$ cat config.mk
export PLATFORM = ihp-sg13g2
export DESIGN_NAME = song_sequencer
export DESIGN_NICKNAME = d
export VERILOG_FILES = /design/src/rtl/song_sequencer.sv
export SDC_FILE = /design/constraint.sdc
export NUM_CORES = 1
export LEC_CHECK = 0
export ABC_CLOCK_PERIOD_IN_PS = 2160
export BUFFER_PORTS_ARGS = -buffer_cell sg13g2_buf_2
export CAP_MARGIN = 40
export CORE_MARGIN = 24
export CORE_UTILIZATION = 58
export CTS_BUF_LIST = sg13g2_buf_16
export CTS_CLUSTER_DIAMETER = 40
export DETAILED_ROUTE_END_ITERATION = 16
export HOLD_SLACK_MARGIN = 0.05
export PLACE_DENSITY = 0.85
export SLEW_MARGIN = 20
export SYNTH_ARGS = -nofsm -noshare
export SYNTH_HDL_FRONTEND = slang
export SYNTH_SLANG_ARGS = --single-unit
$ cat constraint.sdc
create_clock -name clk -period 2.16 [get_ports clk]
set_clock_uncertainty 0.1 [all_clocks]
set_input_delay 0.432 -clock clk [delete_from_list [all_inputs] [get_ports clk]]
set_output_delay 0.432 -clock clk [all_outputs]
set_load 0.01 [all_outputs]
$ cat src/rtl/song_sequencer.sv
// Autoplay scheduler: fetches song entries, times each note and its articulation gap.
// Define SONG_REPEAT_EN to loop the song from address 0 until stop.
module song_sequencer #(
    parameter int unsigned ADDR_W   = 6,
    parameter int unsigned NOTE_W   = 4,
    parameter int unsigned LEN_W    = 3,
    parameter int unsigned TICK_DIV = 100000,
    parameter int unsigned UNIT_MS  = 125,
    parameter int unsigned GAP_MS   = 20
) (
    input  logic              clk,
    input  logic              rst_n,
    input  logic              start,
    input  logic              pause,
    input  logic              stop,
    output logic              mem_req,
    output logic [ADDR_W-1:0] mem_addr,
    input  logic              mem_valid,
    input  logic [NOTE_W-1:0] mem_note,
    input  logic [1:0]        mem_oct,
    input  logic [LEN_W-1:0]  mem_len,
    output logic              tone_en,
    output logic [NOTE_W-1:0] tone_note,
    output logic [1:0]        tone_oct,
    output logic              playing,
    output logic [ADDR_W-1:0] song_pos,
    output logic              done
);

    localparam int unsigned DurMax = (1 << LEN_W) * UNIT_MS;
    localparam int unsigned CntMax = (DurMax > GAP_MS) ? DurMax : GAP_MS;
    localparam int unsigned CntW   = $clog2(CntMax + 1);
    localparam int unsigned PreW   = (TICK_DIV > 1) ? $clog2(TICK_DIV) : 1;

    typedef enum logic [2:0] {
        StIdle,
        StFetch,
        StPlay,
        StGap,
        StDone
    } state_e;

    state_e            state_q, state_d;
    logic [ADDR_W-1:0] addr_q, addr_d;
    logic [PreW-1:0]   pre_q, pre_d;
    // Shared down-counter: note duration in PLAY, gap length in GAP.
    logic [CntW-1:0]   cnt_q, cnt_d;
    logic [NOTE_W-1:0] note_q, note_d;
    logic [1:0]        oct_q, oct_d;
    logic              tick;
    logic              last_cnt;
    logic              advance;

    assign tick     = (pre_q == PreW'(TICK_DIV - 1));
    assign last_cnt = (cnt_q == CntW'(1));

    always_comb begin
        state_d = state_q;
        addr_d  = addr_q;
        pre_d   = pre_q;
        cnt_d   = cnt_q;
        note_d  = note_q;
        oct_d   = oct_q;
        advance = 1'b0;
        unique case (state_q)
            StIdle: begin
                if (start) begin
                    addr_d  = '0;
                    state_d = StFetch;
                end
            end
            StFetch: begin
                if (mem_valid) begin
                    if (&mem_note) begin
                        state_d = StDone;
                    end else begin
                        note_d  = mem_note;
                        oct_d   = mem_oct;
                        cnt_d   = CntW'((32'(mem_len) + 32'd1) * UNIT_MS);
                        pre_d   = '0;
                        state_d = StPlay;
                    end
                end
            end
            StPlay: begin
                if (!pause) begin
                    if (tick) begin
                        pre_d = '0;
                        cnt_d = cnt_q - CntW'(1);
                        if (last_cnt) begin
                            if (GAP_MS != 0) begin
                                cnt_d   = CntW'(GAP_MS);
                                state_d = StGap;
                            end else begin
                                advance = 1'b1;
                            end
                        end
                    end else begin
                        pre_d = pre_q + PreW'(1);
                    end
                end
            end
            StGap: begin
                if (!pause) begin
                    if (tick) begin
                        pre_d = '0;
                        cnt_d = cnt_q - CntW'(1);
                        if (last_cnt) begin
                            advance = 1'b1;
                        end
                    end else begin
                        pre_d = pre_q + PreW'(1);
                    end
                end
            end
            StDone: begin
`ifdef SONG_REPEAT_EN
                addr_d  = '0;
                state_d = StFetch;
`else
                state_d = StIdle;
`endif
            end
            default: state_d = StIdle;
        endcase

        // The last address ends the song rather than wrapping back to 0.
        if (advance) begin
            if (&addr_q) begin
                state_d = StDone;
            end else begin
                addr_d  = addr_q + ADDR_W'(1);
                state_d = StFetch;
            end
        end

        if (stop) begin
            state_d = StIdle;
        end
    end

    always_ff @(posedge clk) begin
        if (!rst_n) begin
            state_q <= StIdle;
            addr_q  <= '0;
            pre_q   <= '0;
            cnt_q   <= '0;
            note_q  <= '0;
            oct_q   <= '0;
        end else begin
            state_q <= state_d;
            addr_q  <= addr_d;
            pre_q   <= pre_d;
            cnt_q   <= cnt_d;
            note_q  <= note_d;
            oct_q   <= oct_d;
        end
    end

    assign mem_req   = (state_q == StFetch);
    assign mem_addr  = addr_q;
    assign song_pos  = addr_q;
    assign tone_en   = (state_q == StPlay) && (note_q != '0) && !pause;
    assign tone_note = note_q;
    assign tone_oct  = oct_q;
    assign playing   = (state_q != StIdle);
    assign done      = (state_q == StDone);

endmodule

==> impl_metrics.csv, run 1 <==
group,metric,value,unit
synth,syn_avg_cell_area,14.7,sq um
synth,synthCells,313,
power_and_ir_drop,p_per_area,359,nW/um^2
placed_design,hpwl,7.02,mm
power_and_ir_drop,ir_worst_vdd,0.00511,V
drt,vias_per_cell,6.12,
clocking,cts.htree.levels,3,
clocking,numCtsBuffers,9,
power_and_ir_drop,power.total,2.02,mW
finish,diodes,0,
worst_setup_path,worstPathMaxFanout,8,
clocking,clkTransAtPathRegs,20,ps
timing,worstMarginPinSlew,480,ps
worst_setup_path,r2r_start,"pre_q[9]",
clocking,cts_setup_buffers,0,
timing,slew_violations,0,
global_routing,grt_pass1_wl,14.8,mm
worst_setup_path,worstPathRequired,2070,ps
floorplan,die_h,137,um
worst_setup_path,path_class,"register to register",
synth,syn_area,4600,sq um
global_routing,gr-total-overflow,0,
finish,final_nets,414,
drt,firstDrtPassIters,4,
drt,vias,2465,
worst_setup_path,crit_path_end_kind,"register",
job,max_cap_violations,0,
timing,fin_crit,1740,ps
floorplan,num_rows,22,
global_routing,track_usage,0.0669,
worst_setup_path,worstSetupStartpointType,"register",
placed_design,io_buffers,36,
timing,setup_viol,0,
finish,register_area,2060,sq um
timing,period_share,0.804,
worst_setup_path,crit_path_cell_trace,"nand2_1, nor4_1, nand3_1, a21o_1, buf_1, a21o_1, a221oi_1",
power_and_ir_drop,p_leak,141,nW
floorplan,initial_core_util,0.623,
floorplan,die_w,137,um
worst_setup_path,ff2ff_setup_slack,420,ps
finish,fillCellCount,326,
worst_setup_path,r2r_end,"cnt_q[7]",
worst_setup_path,cpPeakStageDelay,240,ps
drt,drt_iter0_drc,215,
clocking,clock_path_buffers,2,
timing,rsz0062_at_grt,"no",
drt,ant_nets,0,
timing,clock.fmax,0.576,GHz
worst_setup_path,r2r_cells,7,
floorplan,io_pins,37,
clocking,cts_resized,0,
worst_setup_path,arrival,1650,ps
worst_setup_path,cpMaxStageDelayCell,"nor4_1",
finish,stdcell_area,5630,sq um
global_routing,grt_pass1_vias,2418,
finish,drive_gt1_frac,0.122,
timing,relSlewSlack,0.808,
synth,yosysUniqueCellTypes,31,
global_routing,grt_max_degree,9,
timing,setup_tns,0,ps
drt,routedWlPerCell,22.9,um
finish,area_delta_synth_final,22.3,%
synth,ys.flop_type,"dfrbpq_1",
clocking,clk_latency,160,ps
global_routing,antenna_found_initial,0,
clocking,clock_sinks,42,
clocking,cts_root_buffer,"buf_16",
floorplan,die-area,18800,sq um
placed_design,place_congestion,0.510,
status,status,"finished clean",
worst_setup_path,cp_common_cell,"a21o_1",
timing,drv_fanout,0,
synth,synth_seq_cells,42,
worst_hold_path,hp-start,"cnt_q[8]",
timing,timing_hold_violations_final,0,
synth,synth-seq-area-share,0.447,
placed_design,placed_area,5190,sq um
clocking,cts_tree,"built",
worst_hold_path,holdCritPathClass,"register to register",
floorplan,nWellTaps,0,
clocking,postCtsHoldBufs,0,
synth,yosys_warnings,1,
worst_hold_path,min_path_cells,2,
drt,drc,0,
worst_hold_path,min_to,"cnt_q[8]",
finish,multi_input_area,2310,sq um
floorplan,coreArea,7380,sq um
drt,drt_wl_total,9.22,mm
-- synth_stat cells (3+ instances only) --
master / instances / area share
nor3_1: 16 / 0.032
nand4_1: 8 / 0.019
a21o_1: 3 / 0.0083
or2_1: 3 / 0.0059
and4_1: 3 / 0.0095
a21oi_1: 30 / 0.059
a22oi_1: 3 / 0.0071
nor4_1: 10 / 0.024
o21ai_1: 25 / 0.049
nor2b_1: 3 / 0.0059
or4_1: 3 / 0.0095
a221oi_1: 4 / 0.013
inv_1: 16 / 0.019
and2_1: 9 / 0.018
mux2_1: 4 / 0.016
dfrbpq_1: 42 / 0.45
nand2b_1: 17 / 0.034
xnor2_1: 10 / 0.032
nand3_1: 14 / 0.028
nand2_1: 25 / 0.039
xor2_1: 6 / 0.019
buf_1: 14 / 0.022
nor2_1: 36 / 0.057
-- layer usage --
metal	vias up	routed length, um	track usage	share of wire
Metal5	-	37	0	0.0040
Metal3	92	3920	0.102	0.42
Metal2	1116	4760	0.174	0.52
Metal4	4	507	0.000472	0.055
Metal1	1253	-	-	-
-- worst max-delay path, delay by kind of cell, from the launching register on --
| family | cells | cell delay [ps] |
|---|---|---|
| DFF | 1 | 220 |
| buffers and inverters | 1 | 170 |
| AOI/OAI and AO/OA | 3 | 490 |
| and+or+nand+nor | 3 | 620 |
-- metrics by stage --
| stage | util | hold slack (ps) | setup WS [ps] | std cells |
|---|---|---|---|---|
| final | 0.762 | 196 | 423 | 403 |
| after floorplan | - | 172 | 520 | 354 |
| after global placement | 0.702 | 186 | 481 | 388 |
| after CTS | 0.762 | 194 | 447 | 403 |
| after detailed placement | 0.702 | 187 | 433 | 388 |
| after global routing | 0.762 | 219 | 223 | 403 |
-- report_power, final --
part / internal, mW / switching (mW)
logic: 0.0290 / 0.0533
registers: 1.06 / 0.00475
clock network: 0.613 / 0.255
total: 1.71 / 0.313
-- how the worst max path moves through the flow --
stage / from / endpoint / slack, ps / cells past startpoint
after floorplan: mem_note[2] / cnt_q[7] / 520 / 7
after global placement: pre_q[2] / state_q[0] / 480 / 6
after detailed placement: mem_note[2] / pre_q[12] / 430 / 8
after CTS: pre_q[2] / cnt_q[7] / 450 / 7
after global routing: pre_q[2] / state_q[0] / 220 / 6
final: pre_q[9] / cnt_q[7] / 420 / 7
-- cell families (layout without fill, tap and decap cells) --
family	after synthesis	count (layout)	synth area share
buffers and inverters	32	81	0.0493
other	1	42	0.00158
muxes	4	4	0.0158
and+or+nand+nor	152	152	0.296
AOI/OAI and AO/OA	66	66	0.140
DFF	42	42	0.447
xor gates and xnor gates	16	16	0.0505
-- layout make-up --
cell class              count  area share
multi-input cells         238       0.410
flip-flops and latches     42       0.366
repair buffers             50      0.0761
clock buffers               9      0.0726
tie cells                  42      0.0542
inverters                  16      0.0155
clock inverters             6     0.00580
-- cells in the final DEF, fill, tap and decap left out, drive strengths merged --
cell	instances
xor2	6
nor4	11
xnor2	10
tiehi	42
inv	22
a21oi	31
buf	59
nor2	37
nand2b	18
and4	3
a22oi	3
and2	9
nor2b	3
a21o	3
or4	3
nand2	25
nand4	8
a221oi	4
or2	3
nand3	14
o21ai	25
nor3	16
dfrbpq	42
nand3b	2
mux2	4
-- registers in the layout (all words and copies together), names as in the netlist --
name	flops
tone_note	4
mem_addr	6
state_q	3
tone_oct	2
pre_q	17
cnt_q	10
(Power assumes the default switching activity.)
==> run 2, diff against run 1 <==
ABC_AREA = 1   (was unset)
ABC_CLOCK_PERIOD_IN_PS = 1490   (was 2160)
CORE_UTILIZATION = 53   (was 58)
PLACE_DENSITY = 0.81   (was 0.85)
clock period = 1.49 ns   (was 2.16 ns; I/O delays follow)
==> run 2 against run 1 <==
Sequential power grew 46%. Count of clock-buffer cells in the layout is the same. Register-to-register slack lost 290 ps. Die area grew 7.2%. Cell count grew 17%. Clock power grew 45%. Critical path depth is the same.
==> impl_metrics.csv, run 2 <==
group,metric,value,unit
timing,fin_crit,1390,ps
drt,ant_nets,0,
synth,ys.flop_type,"dfrbpq_1",
worst_setup_path,worstSetupStartpointType,"register",
worst_setup_path,crit_path_end_kind,"output port",
finish,diodes,0,
drt,routedWlPerCell,18.8,um
placed_design,placed_area,5330,sq um
floorplan,nWellTaps,0,
finish,drive_gt1_frac,0.123,
worst_setup_path,arrival,990,ps
worst_setup_path,crit_start,"state_q[1]",
placed_design,place_congestion,0.501,
floorplan,die_h,142,um
timing,relSlewSlack,0.919,
timing,rsz0062_at_grt,"yes",
placed_design,hpwl,7.05,mm
finish,final_nets,481,
timing,setup_viol,0,
timing,clock.fmax,0.720,GHz
clocking,numCtsBuffers,9,
global_routing,grt_pass1_wl,14.6,mm
synth,yosysUniqueCellTypes,27,
worst_setup_path,r2r_cells,10,
timing,drv_fanout,0,
floorplan,io_pins,37,
worst_setup_path,ff2ff_setup_slack,130,ps
global_routing,gr-total-overflow,0,
finish,fin_util,0.682,
synth,yosys_warnings,1,
timing,slew_violations,0,
synth,synthCells,367,
floorplan,initial_core_util,0.550,
worst_setup_path,worstSetupEndpoint,"tone_en",
finish,stdcell_area,5790,sq um
timing,worstMarginPinSlew,203,ps
synth,synthMostInstantiatedCell,"nand2_1",
floorplan,coreArea,8490,sq um
floorplan,num_rows,24,
power_and_ir_drop,p_leak,196,nW
drt,drt_iter0_drc,163,
drt,vias_per_cell,5.34,
worst_setup_path,worstPathRequired,1090,ps
drt,drt_wl_total,8.85,mm
synth,synth-seq-area-share,0.441,
job,max_cap_violations,0,
global_routing,grt_pass1_vias,2460,
finish,register_area,2060,sq um
clocking,cts.htree.levels,3,
clocking,clock_path_buffers,2,
drt,firstDrtPassIters,4,
synth,synth_seq_cells,42,
synth,synthTopCellsByCount,"76 x nand2_1, 61 x nor2_1, 43 x inv_1",
status,status,"finished clean",
synth,synth_top_area_cell,"dfrbpq_1",
finish,area_delta_synth_final,24.0,%
synth,netlist.area_leader.share,0.441,
synth,yosys-top-cells-area,"dfrbpq_1 44%, nand2_1 12%, nor2_1 9.5%, a21oi_1 7.2%, inv_1 5.0%",
drt,drc,0,
drt,vias,2509,
timing,timing_hold_violations_final,0,
clocking,cts_root_buffer,"buf_16",
finish,multi_input_area,2240,sq um
global_routing,track_usage,0.0643,
worst_hold_path,holdCritPathClass,"register to register",
finish,largest_register,"pre_q",
worst_setup_path,r2r_start,"pre_q[14]",
worst_setup_path,path_class,"register to output port",
clocking,clk_latency,160,ps
worst_setup_path,r2r_end,"mem_addr[4]",
finish,largest_register_ffs,17,
timing,period_share,0.932,
power_and_ir_drop,p_per_area,515,nW/um^2
synth,syn_area,4670,sq um
placed_design,io_buffers,36,
finish,final_cell_mix,"76 x nand2_1, 60 x nor2_1, 48 x inv_1",
floorplan,die_w,142,um
global_routing,antenna_found_initial,0,
finish,final_common_cell,"nand2_1",
synth,syn_avg_cell_area,12.7,sq um
power_and_ir_drop,ir_worst_vdd,0.00663,V
clocking,cts_tree,"built",
clocking,clock_sinks,42,
floorplan,die-area,20100,sq um
global_routing,grt_max_degree,9,
clocking,clkTransAtPathRegs,20,ps
finish,fillCellCount,448,
worst_setup_path,worstPathMaxFanout,4,
## run 2: per-stage QoR
stage               std cells  TNS, ps  power, mW  worst slack [ps]  hold slack, ps
floorplan                 408        0       1.68               150             172
global placement          453        0       1.73              78.1             183
detailed placement        453        0       1.74              58.6             186
CTS                       468        0       3.00              18.1             191
global route              470    -3.26       3.08             -2.42             199
finish                    470        0       2.98               101             191
## run 2: metal layers
layer / up-vias / wire, um / share of wire / global-route usage
Metal1: 1366 / - / - / -
Metal2: 1097 / 4790 / 0.54 / 0.167
Metal3: 46 / 3830 / 0.43 / 0.0981
Metal4: 0 / 233 / 0.026 / 0
Metal5: - / 0 / 0 / 0
## run 2: cell type report
cell class / count / share of cell area
repair buffers: 59 / 0.0855
flip-flops and latches: 42 / 0.355
clock inverters: 6 / 0.00564
tie cells: 42 / 0.0526
multi-input cells: 266 / 0.386
clock buffers: 9 / 0.0705
inverters: 46 / 0.0445
## run 2: how the worst min path moves through the flow
stage / startpoint / endpoint / slack, ps / cells after the start
2_1_floorplan: pre_q[16] / pre_q[16] / 170 / 2
3_3_place_gp: pre_q[16] / pre_q[16] / 180 / 2
3_5_place_dp: pre_q[16] / pre_q[16] / 190 / 2
4_1_cts: pre_q[16] / pre_q[16] / 190 / 2
5_1_grt: mem_note[3] / tone_note[3] / 200 / 3
6_report: pre_q[16] / pre_q[16] / 190 / 2
## run 2: cells by family after synthesis
group,share of synthesized area
AOI/OAI and AO/OA,0.111
xor gates and xnor gates,0.00932
buffers and inverters,0.0800
DFF,0.441
other,0.00155
and+or+nand+nor,0.357
## run 2: repair_timing
item                       CTS  global route
gates resized for setup      0             2
hold buffers                 0             0
setup endpoints to repair    0             7
setup buffers                0             2
## run 2: worst max-delay path, stage by stage (launching register included)
cell and delay, ps:
dfrbpq_1 190, inv_1 80, nor2_2 100, inv_2 60, nor2_2 90, inv_1 70, nor3_1 120, buf_2 120
## run 2: report_power, final
group	switching (mW)	internal, mW	total (mW)
registers	0.00917	1.55	1.56
logic	0.112	0.0575	0.169
clock network	0.367	0.888	1.26
total	0.487	2.50	2.98
==> run 3, diff against run 2 <==
ABC_CLOCK_PERIOD_IN_PS = 1700   (was 1490)
CORE_UTILIZATION = 63   (was 53)
GPL_ROUTABILITY_DRIVEN = 1   (was unset)
PLACE_DENSITY = 0.91   (was 0.81)
clock period = 1.7 ns   (was 1.49 ns; I/O delays follow)
==> run 3 against run 2 <==
Via count up 0.84%. Largest power group unchanged. Hold slack better by 7.0 ps. Count of clock-buffer cells in the layout is the same. Setup slack better by 82 ps. Combinational power decreased by 15%. Wire length shrank 2.6%. Critical path depth increased by 2. Clock power shrank 13%. Final area shrank 1.5%.
==> impl_metrics.csv, run 3 (synthesis gave the netlist of run 2 again) <==
group,metric,value,unit
finish,area_delta_synth_final,22.2,%
timing,period_share,0.892,
finish,final_common_cell,"nand2_1",
finish,diodes,0,
drt,dr_wl_metal3,3.99,mm
worst_setup_path,crit_path_end_kind,"register",
floorplan,die-area,18000,sq um
clocking,cts.htree.levels,3,
worst_hold_path,holdCritPathClass,"register to register",
placed_design,dp.cells,444,
finish,fin_util,0.799,
global_routing,antenna_found_initial,0,
worst_setup_path,arrival,1450,ps
timing,setup_viol,0,
clocking,cts_root_buffer,"buf_16",
clocking,cts_setup_buffers,0,
worst_setup_path,worstPathRequired,1640,ps
timing,timing_hold_violations_final,0,
clocking,postCtsHoldBufs,0,
status,status,"finished clean",
placed_design,place_congestion,0.543,
finish,largest_register_ffs,17,
global_routing,grt_pass1_vias,2473,
worst_setup_path,r2r_end,"mem_addr[4]",
worst_setup_path,path_class,"register to register",
floorplan,num_rows,22,
clocking,clk_latency,160,ps
worst_setup_path,r2r_cells,9,
clocking,cts_tree,"built",
drt,routedWlPerCell,18.8,um
global_routing,gr-total-overflow,0,
drt,drt_iter0_drc,212,
worst_hold_path,hp-start,"pre_q[16]",
timing,setup_tns,0,ps
clocking,cts_resized,0,
floorplan,nWellTaps,0,
worst_hold_path,min_to,"pre_q[16]",
power_and_ir_drop,power.total,2.61,mW
timing,relSlewSlack,0.895,
placed_design,placed_area,5270,sq um
finish,final_cells,459,
finish,final_cell_mix,"76 x nand2_1, 61 x nor2_1, 49 x inv_1",
worst_setup_path,ff2ff_setup_slack,180,ps
floorplan,io_pins,37,
drt,drt_wl_total,8.62,mm
finish,largest_register,"pre_q",
timing,slew_violations,0,
finish,final_nets,470,
global_routing,track_usage,0.0678,
worst_setup_path,r2r_start,"pre_q[0]",
power_and_ir_drop,p_per_area,457,nW/um^2
timing,rsz0062_at_grt,"no",
job,max_cap_violations,0,
drt,top_layer,"Metal4",
drt,drc,0,
drt,vias,2530,
worst_setup_path,worstPathMaxFanout,4,
drt,metal2_length,4.34,mm
placed_design,hpwl,6.94,mm
global_routing,grt_max_degree,9,
floorplan,die_h,134,um
timing,worstMarginPinSlew,263,ps
timing,drv_fanout,0,
drt,wl_metal4,286,um
floorplan,initial_core_util,0.654,
worst_hold_path,min_path_cells,2,
global_routing,grt_pass1_wl,14.1,mm
power_and_ir_drop,ir_worst_vdd,0.00868,V
placed_design,io_buffers,36,
clocking,clock_sinks,42,
timing,fin_crit,1520,ps
power_and_ir_drop,p_leak,125,nW
clocking,numCtsBuffers,9,
clocking,clkTransAtPathRegs,20,ps
timing,clock.fmax,0.659,GHz
floorplan,die_w,134,um
drt,firstDrtPassIters,4,
drt,ant_nets,0,
finish,drive_gt1_frac,0.122,
floorplan,coreArea,7150,sq um
clocking,clock_path_buffers,2,
drt,vias_per_cell,5.51,
finish,stdcell_area,5710,sq um
worst_setup_path,worstSetupStartpointType,"register",
==> run 3: how the worst max path moves through the flow <==
| stage | startpoint | endpoint | slack [ps] | depth (start not counted) |
|---|---|---|---|---|
| after floorplan | state_q[0] | cnt_q[3] | 360 | 10 |
| after global placement | mem_note[0] | pre_q[9] | 250 | 9 |
| after detailed placement | mem_note[0] | pre_q[7] | 200 | 9 |
| after CTS | pre_q[0] | mem_addr[4] | 190 | 9 |
| after global routing | pre_q[0] | mem_addr[4] | 40 | 9 |
| final | pre_q[0] | mem_addr[4] | 180 | 9 |
==> run 3: critical path, cell delays in order, from the launching register on <==
cell      delay [ps]
dfrbpq_1         220
nand3_1          120
nor2b_1          100
nand3_1          220
nor2_1           150
buf_1            150
nand3_1          140
nand2b_1          70
nand2_1           60
nor2_1            60
==> run 3: per-layer routing <==
layer,track usage,vias to the layer above
Metal1,-,1338
Metal2,0.166,1113
Metal3,0.112,79
Metal4,0,0
Metal5,0,-
==> run 3: layout make-up <==
type,instances,area [sq um]
fillers,305,1440
clock buffers,9,408
clock inverters,6,32.7
tie cells,42,305
multi-input cells,266,2230
repair buffers,48,415
inverters,46,256
flip-flops and latches,42,2060
==> run 3: power breakdown <==
group | switching, mW | total, mW | internal (mW)
Sequential | 0.00817 | 1.37 | 1.36
Combinational | 0.0958 | 0.144 | 0.0483
Clock | 0.318 | 1.10 | 0.779
==> run 3: metrics by stage <==
step	setup slack (ps)	hold slack [ps]
after floorplan	360	172
after global placement	250	180
after detailed placement	202	195
after CTS	191	201
after global routing	40.1	219
final	183	198
